## src/rtl/hweval_pkg.sv

```systemverilog
// Shared types and constants for the hardware-evaluation run controller.
// Imported by the run controller and its MISR.
package hweval_pkg;

  typedef enum logic [2:0] {
    IDLE = 3'd0,
    LOAD = 3'd1,
    FILL = 3'd2,
    RUN  = 3'd3,
    DONE = 3'd4
  } run_state_t;

  localparam logic [31:0] MISR_POLY    = 32'h04C11DB7;
  // A zero seed would lock the LFSR, so it is replaced by this value.
  localparam logic [15:0] DEFAULT_SEED = 16'hACE1;

endpackage

```

## src/rtl/hweval_run_ctrl_if.sv

```systemverilog
// Host/datapath bundle for the run controller.
// The slave modport is the controller side; master is the host/harness side.
interface hweval_run_ctrl_if #(
  parameter int unsigned SEED_W = 16,
  parameter int unsigned OUT_W  = 10,
  parameter int unsigned CNT_W  = 16,
  parameter int unsigned SIG_W  = 32
);
  logic              start;
  logic              abort;
  logic [SEED_W-1:0] seed0;
  logic [SEED_W-1:0] seed1;
  logic [CNT_W-1:0]  run_len;
  logic [OUT_W-1:0]  comp_out;
  logic              dut_resetn;
  logic [SEED_W-1:0] lfsr_seed0;
  logic [SEED_W-1:0] lfsr_seed1;
  logic              busy;
  logic              done;
  logic              aborted;
  logic [SIG_W-1:0]  signature;
  logic [CNT_W-1:0]  sample_cnt;

  modport slave (
    input  start, abort, seed0, seed1, run_len, comp_out,
    output dut_resetn, lfsr_seed0, lfsr_seed1, busy, done, aborted, signature, sample_cnt
  );

  modport master (
    output start, abort, seed0, seed1, run_len, comp_out,
    input  dut_resetn, lfsr_seed0, lfsr_seed1, busy, done, aborted, signature, sample_cnt
  );
endinterface

```

## src/rtl/hweval_misr.sv

```systemverilog
// 32-bit style MISR compressing the datapath output into a signature.
// Holds only the compression register; sequencing lives in the controller.
module hweval_misr
  import hweval_pkg::*;
#(
  parameter int unsigned SIG_W = 32,
  parameter int unsigned OUT_W = 10
) (
  input  logic             clk,
  input  logic             resetn,
  input  logic             clr,
  input  logic             en,
  input  logic [OUT_W-1:0] din,
  output logic [SIG_W-1:0] sig
);

  logic [SIG_W-1:0] r_sig;
  logic [SIG_W-1:0] w_sig_nxt;

  always_comb begin
    w_sig_nxt = {r_sig[SIG_W-2:0], 1'b0}
              ^ (r_sig[SIG_W-1] ? SIG_W'(MISR_POLY) : '0)
              ^ SIG_W'(din);
  end

  always_ff @(posedge clk or negedge resetn) begin
    if (!resetn) begin
      r_sig <= '0;
    end else if (clr) begin
      r_sig <= '0;
    end else if (en) begin
      r_sig <= w_sig_nxt;
    end
  end

  assign sig = r_sig;

endmodule

```

## src/rtl/hweval_run_ctrl.sv

```systemverilog
// Run controller: latches seeds, pulses the local datapath reset, waits out
// the pipeline, then compresses comp_out into a MISR signature.
module hweval_run_ctrl
  import hweval_pkg::*;
#(
  parameter int unsigned SEED_W   = 16,
  parameter int unsigned OUT_W    = 10,
  parameter int unsigned CNT_W    = 16,
  parameter int unsigned PIPE_LAT = 4,
  parameter int unsigned SIG_W    = 32
) (
  input logic              clk,
  input logic              resetn,
  hweval_run_ctrl_if.slave bus
);

  localparam int unsigned FillW = (PIPE_LAT > 1) ? $clog2(PIPE_LAT + 1) : 1;

  run_state_t        r_state;
  run_state_t        w_state_nxt;
  logic [FillW-1:0]  r_fill_cnt;
  logic [CNT_W-1:0]  r_run_len;
  logic [CNT_W-1:0]  r_sample_cnt;
  logic [SEED_W-1:0] r_seed0;
  logic [SEED_W-1:0] r_seed1;
  logic              r_dut_resetn;
  logic              r_busy;
  logic              r_done;
  logic              r_aborted;

  logic              w_start_ok;
  logic              w_abort_ok;
  logic              w_fill_last;
  logic              w_run_last;
  logic              w_sample;

  assign w_start_ok  = (r_state == IDLE) && bus.start;
  assign w_abort_ok  = bus.abort && (r_state inside {LOAD, FILL, RUN});
  assign w_fill_last = (r_fill_cnt == FillW'(PIPE_LAT - 1));
  // run_len never exceeds 2^CNT_W-1, so the incremented count cannot wrap here.
  assign w_run_last  = ((r_sample_cnt + CNT_W'(1)) == r_run_len);
  assign w_sample    = (r_state == RUN);

  always_comb begin
    w_state_nxt = r_state;
    unique case (r_state)
      IDLE: if (bus.start) w_state_nxt = LOAD;
      LOAD: w_state_nxt = FILL;
      FILL: if (w_fill_last) w_state_nxt = (r_run_len == '0) ? DONE : RUN;
      RUN:  if (w_run_last) w_state_nxt = DONE;
      DONE: w_state_nxt = IDLE;
      default: w_state_nxt = IDLE;
    endcase
    if (w_abort_ok) w_state_nxt = IDLE;
  end

  always_ff @(posedge clk or negedge resetn) begin
    if (!resetn) begin
      r_state      <= IDLE;
      r_fill_cnt   <= '0;
      r_run_len    <= '0;
      r_sample_cnt <= '0;
      r_seed0      <= SEED_W'(DEFAULT_SEED);
      r_seed1      <= SEED_W'(DEFAULT_SEED);
      r_dut_resetn <= 1'b0;
      r_busy       <= 1'b0;
      r_done       <= 1'b0;
      r_aborted    <= 1'b0;
    end else begin
      r_state      <= w_state_nxt;
      // Decoded from next state so the local reset is a clean flop output.
      r_dut_resetn <= (w_state_nxt != LOAD);
      r_busy       <= (w_state_nxt inside {LOAD, FILL, RUN});
      r_done       <= (w_state_nxt == DONE);
      r_fill_cnt   <= (r_state == FILL) ? r_fill_cnt + FillW'(1) : '0;

      if (w_start_ok) begin
        r_run_len    <= bus.run_len;
        r_seed0      <= (bus.seed0 == '0) ? SEED_W'(DEFAULT_SEED) : bus.seed0;
        r_seed1      <= (bus.seed1 == '0) ? SEED_W'(DEFAULT_SEED) : bus.seed1;
        r_sample_cnt <= '0;
        r_aborted    <= 1'b0;
      end else begin
        if (w_sample) r_sample_cnt <= r_sample_cnt + CNT_W'(1);
        if (w_abort_ok) r_aborted <= 1'b1;
      end
    end
  end

  logic [SIG_W-1:0] w_sig;

  hweval_misr #(
    .SIG_W (SIG_W),
    .OUT_W (OUT_W)
  ) u_misr (
    .clk    (clk),
    .resetn (resetn),
    .clr    (w_start_ok),
    .en     (w_sample),
    .din    (bus.comp_out),
    .sig    (w_sig)
  );

  assign bus.dut_resetn = r_dut_resetn;
  assign bus.lfsr_seed0 = r_seed0;
  assign bus.lfsr_seed1 = r_seed1;
  assign bus.busy       = r_busy;
  assign bus.done       = r_done;
  assign bus.aborted    = r_aborted;
  assign bus.signature  = w_sig;
  assign bus.sample_cnt = r_sample_cnt;

endmodule

```

## src/flat_wrapper.sv

```systemverilog
// flat-port wrapper written by rule: the top's interface ports become plain ports
module hweval_run_ctrl_flat import hweval_pkg::*;
#(
  parameter int unsigned SEED_W   = 16,
  parameter int unsigned OUT_W    = 10,
  parameter int unsigned CNT_W    = 16,
  parameter int unsigned PIPE_LAT = 4,
  parameter int unsigned SIG_W    = 32
)
  (clk, resetn, bus_start, bus_abort, bus_seed0, bus_seed1, bus_run_len, bus_comp_out, bus_dut_resetn, bus_lfsr_seed0, bus_lfsr_seed1, bus_busy, bus_done, bus_aborted, bus_signature, bus_sample_cnt);
  hweval_run_ctrl_if #(.SEED_W(SEED_W), .OUT_W(OUT_W), .CNT_W(CNT_W), .SIG_W(SIG_W)) bus_i ();
  input logic clk;
  input logic resetn;
  input wire logic [$bits(bus_i.start)-1:0] bus_start;
  input wire logic [$bits(bus_i.abort)-1:0] bus_abort;
  input wire logic [$bits(bus_i.seed0)-1:0] bus_seed0;
  input wire logic [$bits(bus_i.seed1)-1:0] bus_seed1;
  input wire logic [$bits(bus_i.run_len)-1:0] bus_run_len;
  input wire logic [$bits(bus_i.comp_out)-1:0] bus_comp_out;
  output wire logic [$bits(bus_i.dut_resetn)-1:0] bus_dut_resetn;
  output wire logic [$bits(bus_i.lfsr_seed0)-1:0] bus_lfsr_seed0;
  output wire logic [$bits(bus_i.lfsr_seed1)-1:0] bus_lfsr_seed1;
  output wire logic [$bits(bus_i.busy)-1:0] bus_busy;
  output wire logic [$bits(bus_i.done)-1:0] bus_done;
  output wire logic [$bits(bus_i.aborted)-1:0] bus_aborted;
  output wire logic [$bits(bus_i.signature)-1:0] bus_signature;
  output wire logic [$bits(bus_i.sample_cnt)-1:0] bus_sample_cnt;
  assign bus_i.start = bus_start;
  assign bus_i.abort = bus_abort;
  assign bus_i.seed0 = bus_seed0;
  assign bus_i.seed1 = bus_seed1;
  assign bus_i.run_len = bus_run_len;
  assign bus_i.comp_out = bus_comp_out;
  assign bus_dut_resetn = bus_i.dut_resetn;
  assign bus_lfsr_seed0 = bus_i.lfsr_seed0;
  assign bus_lfsr_seed1 = bus_i.lfsr_seed1;
  assign bus_busy = bus_i.busy;
  assign bus_done = bus_i.done;
  assign bus_aborted = bus_i.aborted;
  assign bus_signature = bus_i.signature;
  assign bus_sample_cnt = bus_i.sample_cnt;
  hweval_run_ctrl #(.SEED_W(SEED_W), .OUT_W(OUT_W), .CNT_W(CNT_W), .PIPE_LAT(PIPE_LAT), .SIG_W(SIG_W)) u_core (.clk(clk), .resetn(resetn), .bus(bus_i));
endmodule
```

## config.mk

```make
export PLATFORM = ihp-sg13g2
export DESIGN_NAME = hweval_run_ctrl_flat
export DESIGN_NICKNAME = d
export VERILOG_FILES = /design/src/rtl/hweval_pkg.sv /design/src/rtl/hweval_run_ctrl_if.sv /design/src/rtl/hweval_misr.sv /design/src/rtl/hweval_run_ctrl.sv /design/src/flat_wrapper.sv
export SDC_FILE = /design/constraint.sdc
export NUM_CORES = 1
export LEC_CHECK = 0
export BUFFER_PORTS_ARGS = -buffer_cell sg13g2_buf_2
export CAP_MARGIN = 20
export CORE_ASPECT_RATIO = 0.7
export CORE_UTILIZATION = 50
export DETAILED_ROUTE_END_ITERATION = 8
export PLACE_DENSITY_LB_ADDON = 0.05
export REMOVE_ABC_BUFFERS = 1
export SYNTH_ARGS = -nofsm -noshare
export SYNTH_HDL_FRONTEND = slang
export SYNTH_SLANG_ARGS = --single-unit
export TNS_END_PERCENT = 5
```

## constraint.sdc

```tcl
create_clock -name clk -period 2.1 [get_ports clk]
set_clock_uncertainty 0.15 [all_clocks]
set_input_delay 0.21 -clock clk [delete_from_list [all_inputs] [get_ports clk]]
set_output_delay 0.21 -clock clk [all_outputs]
set_load 0.1 [all_outputs]
```

# Yosys cells after proc, flatten, opt, wreduce, memory -nomap -nowiden
# Index checks and enable logic that the tools add are counted.
[word_totals]
reg_bits = 106
word_cells = 51
[classes]
addsub = 2
eq_ne = 10
mux = 16
bitwise = 2
n_reduce_logical = 10
[op_table]
columns = ["cell", "n"]
rows = [
  ["16-bit two-way mux", 4],
  ["32-bit two-way mux", 2],
  ["16-bit logical NOT", 3],
  ["32-bit by 10-bit XOR with 32-bit output", 1],
  ["32-bit XOR", 1],
  ["27-bit two-way mux", 1],
  ["3-bit two-way mux", 6],
  ["16-bit by 1-bit adder with 16-bit output (second input constant)", 1],
  ["16-bit == test", 1],
  ["3-bit by 2-bit == test with 1-bit output (second input constant)", 5],
  ["3-bit one-hot mux with 4 select lines", 1],
  ["3-bit by 1-bit == test with 1-bit output (second input constant)", 2],
  ["3-bit nonzero test", 2],
  ["2-bit nonzero test", 2],
  ["3-bit by 1-bit adder with 3-bit output (second input constant)", 1],
  ["3-bit == test (second input constant)", 1],
  ["3-bit logical NOT", 1],
  ["3-bit by 1-bit != test with 1-bit output (second input constant)", 1],
  ["1-bit logical AND", 2],
  ["1-bit two-way mux", 2],
]

# Depth between registers and ports, before layout
# Gate-level depths: netlist of run 1.
[logic_depth]
depth_word = 7
ltp_mapped = 8

# Hierarchy
# Synthesis of run 1 repeated with hierarchy kept, for this count alone.
[unflattened]
cells_unflattened = 541
area_unflattened_um2 = 9559.9
[modules_own_cells]
columns = ["module", "instances", "cells_per_inst", "area_each_um2", "seq_area_each_um2"]
rows = [
  ["hweval_run_ctrl", 1, 375, 6693.2, 3576.2],
  ["hweval_misr", 1, 166, 2866.8, 1567.6],
]

# Least setup slack after synthesis of run 1
# No wires, ideal clock.
[synth_timing]
path_kind = "register to register"
from = "register u_core.r_sample_cnt[5] (netlist: u_core.bus.sample_cnt[5])"
to = "register u_core.r_done (netlist: u_core.bus.done)"
setup_ps = 117
arrival_ps = 1692
path_slack_ps = 142
path_stages_with_launch = 8
period_less_slack_ps = 1958
cell_sequence = "dfrbpq_1 buf_16 nand4_1 nor2_2 mux2_1 a22oi_1 and4_2 a21o_1"
[synth_between]
elab_chain_len = 6
[synth_lines]
columns = ["item", "line", "rtl"]
rows = [
  ["start, declared", "hweval_run_ctrl.sv:23", "logic [CNT_W-1:0] r_sample_cnt;"],
  ["start signal, assigned", "hweval_run_ctrl.sv:84", "if (w_sample) r_sample_cnt <= r_sample_cnt + CNT_W'(1);"],
  ["16-bit by 1-bit adder with 16-bit output", "hweval_run_ctrl.sv:41", "assign w_run_last = ((r_sample_cnt + CNT_W'(1)) == r_run_len);"],
  ["16-bit == test", "hweval_run_ctrl.sv:41", ""],
  ["3-bit two-way mux", "hweval_run_ctrl.sv:50", "RUN: if (w_run_last) w_state_nxt = DONE;"],
  ["3-bit one-hot mux with 4 select lines", "hweval_run_ctrl.sv:46", "unique case (r_state)"],
  ["3-bit two-way mux", "hweval_run_ctrl.sv:54", "if (w_abort_ok) w_state_nxt = IDLE;"],
  ["net u_core.w_state_nxt[2]", "hweval_run_ctrl.sv:20", "run_state_t w_state_nxt;"],
  ["3-bit == test", "hweval_run_ctrl.sv:74", "r_done <= (w_state_nxt == DONE);"],
  ["end signal, assigned", "hweval_run_ctrl.sv:74", ""],
  ["end, declared", "hweval_run_ctrl.sv:28", "logic r_done;"],
]
# The timed path passes the listed nets, and every way through them passes these cells.
# A chain may end at the register's enable or synchronous reset.

# Worst setup path after layout of run 1
[layout_timing]
from = "register u_core.r_sample_cnt[6] (netlist: u_core.bus.sample_cnt[6])"
to = "register u_core.r_done (netlist: u_core.bus.done)"
# The elaborated chain is that of the path after synthesis.

==> results of run 1 <==
## synth_stat cells (2+ instances only)
| cell | n | area [sq um] |
|---|---|---|
| nor2_1 | 19 | 138 |
| a21o_1 | 6 | 76.2 |
| buf_1 | 28 | 203 |
| nand4_1 | 8 | 87.1 |
| nor2b_1 | 7 | 63.5 |
| a221oi_1 | 2 | 29.0 |
| inv_1 | 26 | 142 |
| nand2_1 | 86 | 624 |
| xnor2_1 | 26 | 377 |
| nor4_1 | 17 | 185 |
| and2_1 | 2 | 18.1 |
| nand3_1 | 16 | 145 |
| buf_2 | 7 | 63.5 |
| nand3b_1 | 3 | 38.1 |
| nor3_1 | 4 | 36.3 |
| xor2_1 | 9 | 131 |
| a21oi_1 | 28 | 254 |
| dfrbpq_1 | 105 | 5140 |
| and3_1 | 4 | 50.8 |
| or2_1 | 2 | 18.1 |
| nor3_2 | 2 | 32.7 |
| nand2b_1 | 4 | 36.3 |
| o21ai_1 | 68 | 617 |
| mux2_1 | 34 | 617 |
| a22oi_1 | 3 | 32.5 |
## report_power, final
part	switching [uW]	total, uW	internal, uW
clock network	582	1730	1150
logic	2260	3140	873
registers	309	3850	3550
## sequential cells by signal, indices dropped and copies added, names as in the netlist
name,flops
u_core.u_misr.sig,32
u_core.bus.lfsr_seed0,16
u_core.bus.lfsr_seed1,16
u_core.bus.sample_cnt,16
u_core.r_run_len,16
u_core.r_fill_cnt,3
u_core.r_state,2
u_core.bus.aborted,1
u_core.bus.busy,1
u_core.bus.done,1
u_core.bus.dut_resetn,1
## per-layer routing
layer	vias to the layer above	global-route usage	wire length [um]
Metal3	77	0.168	10200
Metal4	2	0	403
Metal2	2108	0.226	10600
Metal1	2330	-	-
Metal5	-	0	60
## through the flow
step                power (uW)  setup slack, ps  cells  cell area (sq um)  TNS, ps
floorplan                 6180            -2190    485               8960  -162570
global placement          6900              420    683              10700        0
detailed placement        6940              309    683              10700        0
CTS                       8740              300    760              12300        0
global route              9040              185    760              12300        0
finish                    8720              295    760              12300        0
## placed cells by master, fill, tap and decap left out, types with 4 or more instances in the layout
cell / count
buf_2: 147
nand2b_1: 4
nor2_1: 19
and3_1: 4
nand4_1: 8
dlygate4sd3_1: 53
nor2b_1: 7
buf_1: 51
buf_16: 16
xnor2_1: 26
o21ai_1: 68
nor3_1: 4
inv_1: 33
a21oi_1: 28
mux2_1: 34
nor4_1: 17
a21o_1: 6
nand2_1: 86
xor2_1: 9
dfrbpq_1: 105
nand3_1: 16
## area by class of cell
class                      count  area, sq um  share of cell area
multi-input combinational    354         3670               0.298
sequential                   105         5140               0.418
timing repair buffer         251         2570               0.209
clock buffer                  17          749              0.0609
inverter                      26          142              0.0115
clock inverter                 7         38.1             0.00309
## final timing paths
check,from,to,slack [ps],cells past startpoint
worst max-delay path,u_core.bus.sample_cnt[6]$_DFFE_PN0P_,u_core.bus.done$_DFF_PN0_,300,6
worst min-delay path,bus_comp_out[5],u_core.u_misr.sig[5]$_DFFE_PN0P_,30,4
worst max register to register,u_core.bus.sample_cnt[6]$_DFFE_PN0P_,u_core.bus.done$_DFF_PN0_,300,6
worst min register to register,u_core.bus.lfsr_seed1[13]$_DFFE_PN1P_,u_core.bus.lfsr_seed1[13]$_DFFE_PN1P_,130,2
max in group asynchronous,resetn,u_core.bus.lfsr_seed1[7]$_DFFE_PN1P_,1170,4
min in group asynchronous,resetn,u_core.r_run_len[12]$_DFFE_PN0P_,160,2
## what timing repair did
| item | 4_1_cts | 5_1_grt |
|---|---|---|
| setup buffers | 0 | 0 |
| endpoints found under the hold margin | 53 | 0 |
| hold buffers | 53 | 0 |
## worst register-to-register path, stage delays in order (launching register included)
cell	delay, ps
dfrbpq_1	250
nand4_1	390
nor2_2	250
mux2_1	210
a22oi_1	90
and4_2	230
a21o_1	120
## logic make-up (layout without fill, tap and decap cells)
group	count (synthesis)	after routing	synth area share
xor gates and xnor gates	35	35	0.0548
muxes	34	34	0.0666
AOI/OAI and AO/OA	107	107	0.109
buffers and inverters	62	301	0.0489
and+or+nand+nor	178	178	0.166
DFF	105	105	0.555
==> metrics.csv, run 1 <==
metric;value;unit
die footprint;29400;sq um
Final Max Tran Viols;0;
post-synthesis cell area;9270;sq um
post-route ant nets;0;
worst path cell trace;nand4_1 -> nor2_2 -> mux2_1 -> a22oi_1 -> and4_2 -> a21o_1;
run status;complete, but fails checks;
Tightest Pin Transition;404;ps
fmax;554;MHz
Area Overhead vs Synth;32.9;%
CP Max Fanout;6;
fin util;0.692;
Startpoint Class;flop;
minimum clock period;1800;ps
critical path's largest stage delay;390;ps
Overflow after GRT;0;
Crit path required time;2130;ps
Root Driver;buf_8;
number of buffers created by CTS;17;
diode count;0;
crit share post-route;0.859;
initial DRC count;229;
Gate Count Post-Synth;521;
Filler Cell Count;806;
CP max-delay cell;nand4_1;
Routed WL;21300;um
GP Congestion;0.570;
die height;149;um
TritonCTS Sinks;105;
CP Data Arrival Time;1830;ps
CP Buf/Inv Count;0;
Largest delay share family, worst path;simple AND/OR/NAND/NOR gates;
sequential element share of the synthesized area;0.555;
Final HPWL DP;16000;um
via count;4517;
n_taps;0;
htree depth;4;
max-fanout violation count;1;
Rows;29;
Starting Density;0.521;
syn avg cell area;17.8;sq um
setup violators final;0;
PD cells;708;nW/um^2
CTS resizes;0;
I/O Buffers;145;
Top FF cell, synth;dfrbpq_1;
worst hold path type;primary input to flop;
Max clock buf depth;2;
CP Capture Type;flop;
slew margin rel.;0.839;
failing checks;fanout limit;
#FFs+latches synth;105;
initial antenna violation count;0;
Routed WL per cell;28.0;um
Nets;817;
Reg clk slew, reported paths;30;ps
core area;17800;sq um
first-pass GRT wire length;32100;um
largest net degree at the start of global routing;17;
RSZ-0062 raised after global routing;no;
hold_ws;33.0;ps
Clock Latency Late Sink;300;ps
vias in the first global route;4688;
top-level port count;146;
CTS tree;built;
Synth cell types;30;
Yosys warning total;1;
drt via density;5.94;
DRC Markers;0;
drt pass-1 iters;4;
gr usage total;0.0967;
Fin. Hold Viols;0;
max cap viols;0;
Pleak;0.441;uW
Die W;198;um
ratio of cells with drive above 1 in the final layout;0.222;
worst ir drop on vdd;15.1;mV
critical path type;flop to flop;
Power figures use the tool's default switching activity.
==> inputs of run 2 (changes only) <==
--- a/config.mk
+++ b/config.mk
@@ -7,8 +7,10 @@
 export LEC_CHECK = 0
 export BUFFER_PORTS_ARGS = -buffer_cell sg13g2_buf_2
 export CAP_MARGIN = 20
+export CELL_PAD_IN_SITES_DETAIL_PLACEMENT = 0
+export CELL_PAD_IN_SITES_GLOBAL_PLACEMENT = 1
 export CORE_ASPECT_RATIO = 0.7
-export CORE_UTILIZATION = 50
+export CORE_UTILIZATION = 42
 export DETAILED_ROUTE_END_ITERATION = 8
 export PLACE_DENSITY_LB_ADDON = 0.05
 export REMOVE_ABC_BUFFERS = 1
==> metrics.csv, run 2 (synthesized netlist as in run 1, its figures left out) <==
metric;value;unit
worst hold path type;primary input to flop;
critical path type;flop to flop;
Tightest Pin Transition;330;ps
internal power;5580;uW
run status;complete, but fails checks;
CP max-delay cell;nand4_1;
CP Data Arrival Time;1780;ps
drt via density;5.84;
drt pass-1 iters;4;
die footprint;33900;sq um
Root Driver;buf_8;
Starting Density;0.433;
htree depth;4;
Overflow after GRT;0;
Net Sw Frac;0.360;
CTS Hold Buffers Added;53;
Max clock buf depth;2;
Post-CTS Setup Bufs;0;
critical path's largest stage delay;320;ps
ratio of cells with drive above 1 in the final layout;0.224;
worst path cell trace;nand4_1 -> nor2_2 -> mux2_1 -> a22oi_1 -> and4_2 -> a21o_1;
Tot Pwr;8710;uW
commonest non-fill, non-tap cell in the layout;buf_2;
crit share post-route;0.830;
initial DRC count;195;
minimum clock period;1740;ps
vias in the first global route;4878;
Startpoint Class;flop;
setup violators final;0;
max cap viols;0;
failing checks;fanout limit;
Pleak;0.651;uW
CTS resizes;0;
RSZ-0062 raised after global routing;no;
Routed WL per cell;27.7;um
Clock Latency Late Sink;300;ps
Area Overhead vs Synth;33.3;%
Fin. Hold Viols;0;
GP Congestion;0.532;
slew margin rel.;0.868;
die height;159;um
Filler Cell Count;1175;
top-level port count;146;
combinational share of power;0.360;
Clk pwr share;0.200;
post-route ant nets;0;
Die W;213;um
worst reg-to-reg setup slack;360;ps
fmax;574;MHz
TritonCTS Sinks;105;
I/O Buffers;145;
CTS tree;built;
Final HPWL DP;16200;um
post-route setup slack;357;ps
Reg power frac;0.440;
Rows;32;
max FFs per register;32;
most frequent cells in the layout;149 x buf_2, 105 x dfrbpq_1, 86 x nand2_1, 68 x o21ai_1, 54 x buf_1;
diode count;0;
Crit path required time;2130;ps
CP Buf/Inv Count;0;
worst ir drop on vdd;8.05;mV
via count;4469;
initial antenna violation count;0;
PD cells;705;nW/um^2
CP Max Fanout;6;
Reg clk slew, reported paths;30;ps
Placement Setup Slack;369;ps
max-fanout violation count;1;
Largest delay share family, worst path;simple AND/OR/NAND/NOR gates;
Routed WL;21200;um
first-pass GRT wire length;33100;um
n_taps;0;
gr usage total;0.0844;
Final Max Tran Viols;0;
Psw;3130;uW
Nets;822;
DRC Markers;0;
CP Capture Type;flop;
core area;21400;sq um
largest net degree at the start of global routing;17;
number of buffers created by CTS;17;
==> run 2: cell types whose count changed in the layout (fill, tap and decap cells not counted) <==
cell   before  now
buf_1      51   54
buf_2     147  149
==> run 2: worst paths after layout <==
path,from,endpoint,depth (start not counted)
worst min-delay path,bus_comp_out[5],u_core.u_misr.sig[5]$_DFFE_PN0P_,4
worst max-delay path,u_core.bus.sample_cnt[2]$_DFFE_PN0P_,u_core.bus.done$_DFF_PN0_,6
max in group asynchronous,resetn,u_core.u_misr.sig[6]$_DFFE_PN0P_,4
worst min register to register,u_core.r_fill_cnt[0]$_DFF_PN0_,u_core.r_fill_cnt[0]$_DFF_PN0_,1
worst max register to register,u_core.bus.sample_cnt[2]$_DFFE_PN0P_,u_core.bus.done$_DFF_PN0_,6
min in group asynchronous,resetn,u_core.bus.aborted$_DFFE_PN0P_,2
==> run 2: cell type report <==
type / instances / area [sq um] / area share
flip-flops and latches: 105 / 5140 / 0.416
multi-input cells: 354 / 3670 / 0.297
repair buffers: 256 / 2610 / 0.211
clock buffers: 17 / 749 / 0.0607
inverters: 26 / 142 / 0.0115
clock inverters: 7 / 38.1 / 0.00308
==> run 2: worst reg2reg max path: cells and delay by family (launching register included) <==
kind	cells	stage delay (ps)
simple gates	3	790
compound gates	2	210
mux	1	220
flops	1	260
==> run 2: through the flow <==
step | area (sq um) | TNS, ps | cells | util | hold slack [ps]
2_1_floorplan | 8960 | -162570 | 485 | - | 106
3_3_place_gp | 10700 | 0 | 688 | 0.499 | 118
3_5_place_dp | 10700 | 0 | 688 | 0.499 | 124
4_1_cts | 12400 | 0 | 765 | 0.577 | 20.8
5_1_grt | 12400 | 0 | 765 | 0.577 | 33.8
6_report | 12400 | 0 | 765 | 0.577 | 39.0
==> run 2: power groups by stage <==
stage,Combinational [uW],Sequential (uW),Clock [uW]
3_3_place_gp,3060,3850,0
6_report,3130,3830,1740
5_1_grt,3330,3900,1850
4_1_cts,3150,3850,1770
3_5_place_dp,3080,3870,0
2_1_floorplan,1450,4730,0
==> run 2: per-layer routing <==
layer / global-route usage / up-vias / routed length (um)
Metal2: 0.199 / 2071 / 11200
Metal5: 0 / - / 0
Metal1: - / 2340 / -
Metal3: 0.144 / 58 / 9730
Metal4: 0 / 0 / 285
==> inputs of run 3 (changes only) <==
--- a/config.mk
+++ b/config.mk
@@ -10,7 +10,7 @@
 export CELL_PAD_IN_SITES_DETAIL_PLACEMENT = 0
 export CELL_PAD_IN_SITES_GLOBAL_PLACEMENT = 1
 export CORE_ASPECT_RATIO = 0.7
-export CORE_UTILIZATION = 42
+export CORE_UTILIZATION = 38
 export DETAILED_ROUTE_END_ITERATION = 8
 export PLACE_DENSITY_LB_ADDON = 0.05
 export REMOVE_ABC_BUFFERS = 1
==> constraint.sdc (replaced) <==
create_clock -name clk -period 1.5 [get_ports clk]
set_clock_uncertainty 0.15 [all_clocks]
set_input_delay 0.15 -clock clk [delete_from_list [all_inputs] [get_ports clk]]
set_output_delay 0.15 -clock clk [all_outputs]
set_load 0.1 [all_outputs]
==> metrics.csv, run 3 (synthesized netlist as in run 1, its figures left out) <==
metric;value;unit
max-fanout violation count;1;
Metal3 wire len;9830;um
TritonCTS Sinks;105;
max FFs per register;32;
Startpoint Class;flop;
largest net degree at the start of global routing;17;
diode count;0;
initial antenna violation count;0;
max cap viols;0;
Area Overhead vs Synth;38.5;%
RSZ-0062 raised after global routing;yes;
setup violators final;0;
Crit path required time;1530;ps
Pleak;0.781;uW
drt via density;5.66;
I/O Buffers;145;
Rows;34;
Clock Latency Late Sink;300;ps
Metal2 WL;12000;um
Nets;860;
worst reg-to-reg setup slack;30;ps
first-pass GRT wire length;34100;um
core area;23900;sq um
cells on worst reg2reg path;6;
PD cells;961;nW/um^2
vias in the first global route;4965;
CP Max Fanout;6;
CP Capture Type;flop;
DRC Markers;0;
via count;4542;
post-route ant nets;0;
commonest non-fill, non-tap cell in the layout;buf_2;
CP max-delay cell;and4_2;
Tot Pwr;12300;uW
die height;166;um
minimum clock period;1470;ps
worst path cell trace;and3_1 -> and4_1 -> mux2_1 -> a221oi_1 -> and4_2 -> a21o_1;
Reg clk slew, reported paths;30;ps
Metal4 wire length;224;um
top-level port count;146;
hold_ws;57.1;ps
Root Driver;buf_8;
Routed WL per cell;27.5;um
run status;complete, but fails checks;
critical path type;flop to flop;
crit share post-route;0.978;
n_taps;0;
Starting Density;0.387;
Final HPWL DP;17000;um
Routed WL;22100;um
htree depth;4;
Tightest Pin Transition;350;ps
Final Max Tran Viols;0;
failing checks;fanout limit;
gr usage total;0.0805;
GP Congestion;0.480;
initial DRC count;243;
slew margin rel.;0.860;
Overflow after GRT;0;
CTS tree;built;
most frequent cells in the layout;163 x buf_2, 100 x dfrbpq_1, 86 x nand2_1, 68 x o21ai_1, 61 x buf_1;
drt pass-1 iters;4;
critical path's largest stage delay;250;ps
WHS Path Cells;6;
CP Data Arrival Time;1500;ps
fmax;681;MHz
worst hold path type;primary input to flop;
Max clock buf depth;2;
ratio of cells with drive above 1 in the final layout;0.252;
die footprint;36700;sq um
number of buffers created by CTS;17;
Fin. Hold Viols;0;
Die W;222;um
worst ir drop on vdd;17.2;mV
[run 3: power breakdown]
part,switching (uW),internal [uW],total (uW)
clock,836,1610,2450
combinational,3200,1340,4530
sequential,389,4970,5360
total,4420,7910,12300
[run 3: routing by layer]
metal | part of all wire | global-route usage
Metal2 | 0.54 | 0.194
Metal5 | 0 | 0
Metal4 | 0.010 | 0.000702
Metal3 | 0.45 | 0.133
[run 3: worst paths after layout]
check / startpoint / end
setup / recovery: u_core.bus.sample_cnt[2]$_DFFE_PN0P_ / u_core.bus.done$_DFF_PN0_
hold / removal: bus_start / u_core.bus.busy$_DFF_PN0_
setup reg to reg: u_core.bus.sample_cnt[2]$_DFFE_PN0P_ / u_core.bus.done$_DFF_PN0_
hold reg to reg: u_core.r_fill_cnt[0]$_DFF_PN0_ / u_core.r_fill_cnt[0]$_DFF_PN0_
max in group asynchronous: resetn / u_core.u_misr.sig[4]$_DFFE_PN0P_
min in group asynchronous: resetn / u_core.bus.lfsr_seed0[8]$_DFFE_PN0P_
[run 3: what timing repair did]
action                                  in CTS  in global routing
hold buffers                                60                  0
endpoints found under the setup margin       3                  8
hold endpoints to repair                    62                  0
pin swaps                                    1                  7
gates resized for setup                      4                  4
setup buffers                                0                  1
[run 3: critical path, delay by kind of cell, from the launching register on]
family             cells  cell delay (ps)
AOI/OAI and AO/OA      2              210
muxes                  1              170
and+or+nand+nor        3              590
DFF                    1              230
[run 3: metrics by stage]
step / area (sq um) / setup slack, ps / TNS [ps] / utilization / instances
4_1_cts: 12800 / 8.19 / 0 / 0.535 / 802
3_3_place_gp: 11000 / 15.0 / 0 / 0.461 / 718
6_report: 12800 / 32.6 / 0 / 0.536 / 803
2_1_floorplan: 8960 / -2790 / -223460 / - / 485
5_1_grt: 12800 / -79.4 / -214 / 0.536 / 803
3_5_place_dp: 11000 / -31.5 / -61.4 / 0.461 / 718
[run 3: final cells by class]
type	instances	area [sq um]
sequential	105	5150
clock inverter	7	38.1
inverter	26	142
clock buffer	17	749
timing repair buffer	294	3070
fill	1359	11100
multi-input combinational	354	3690
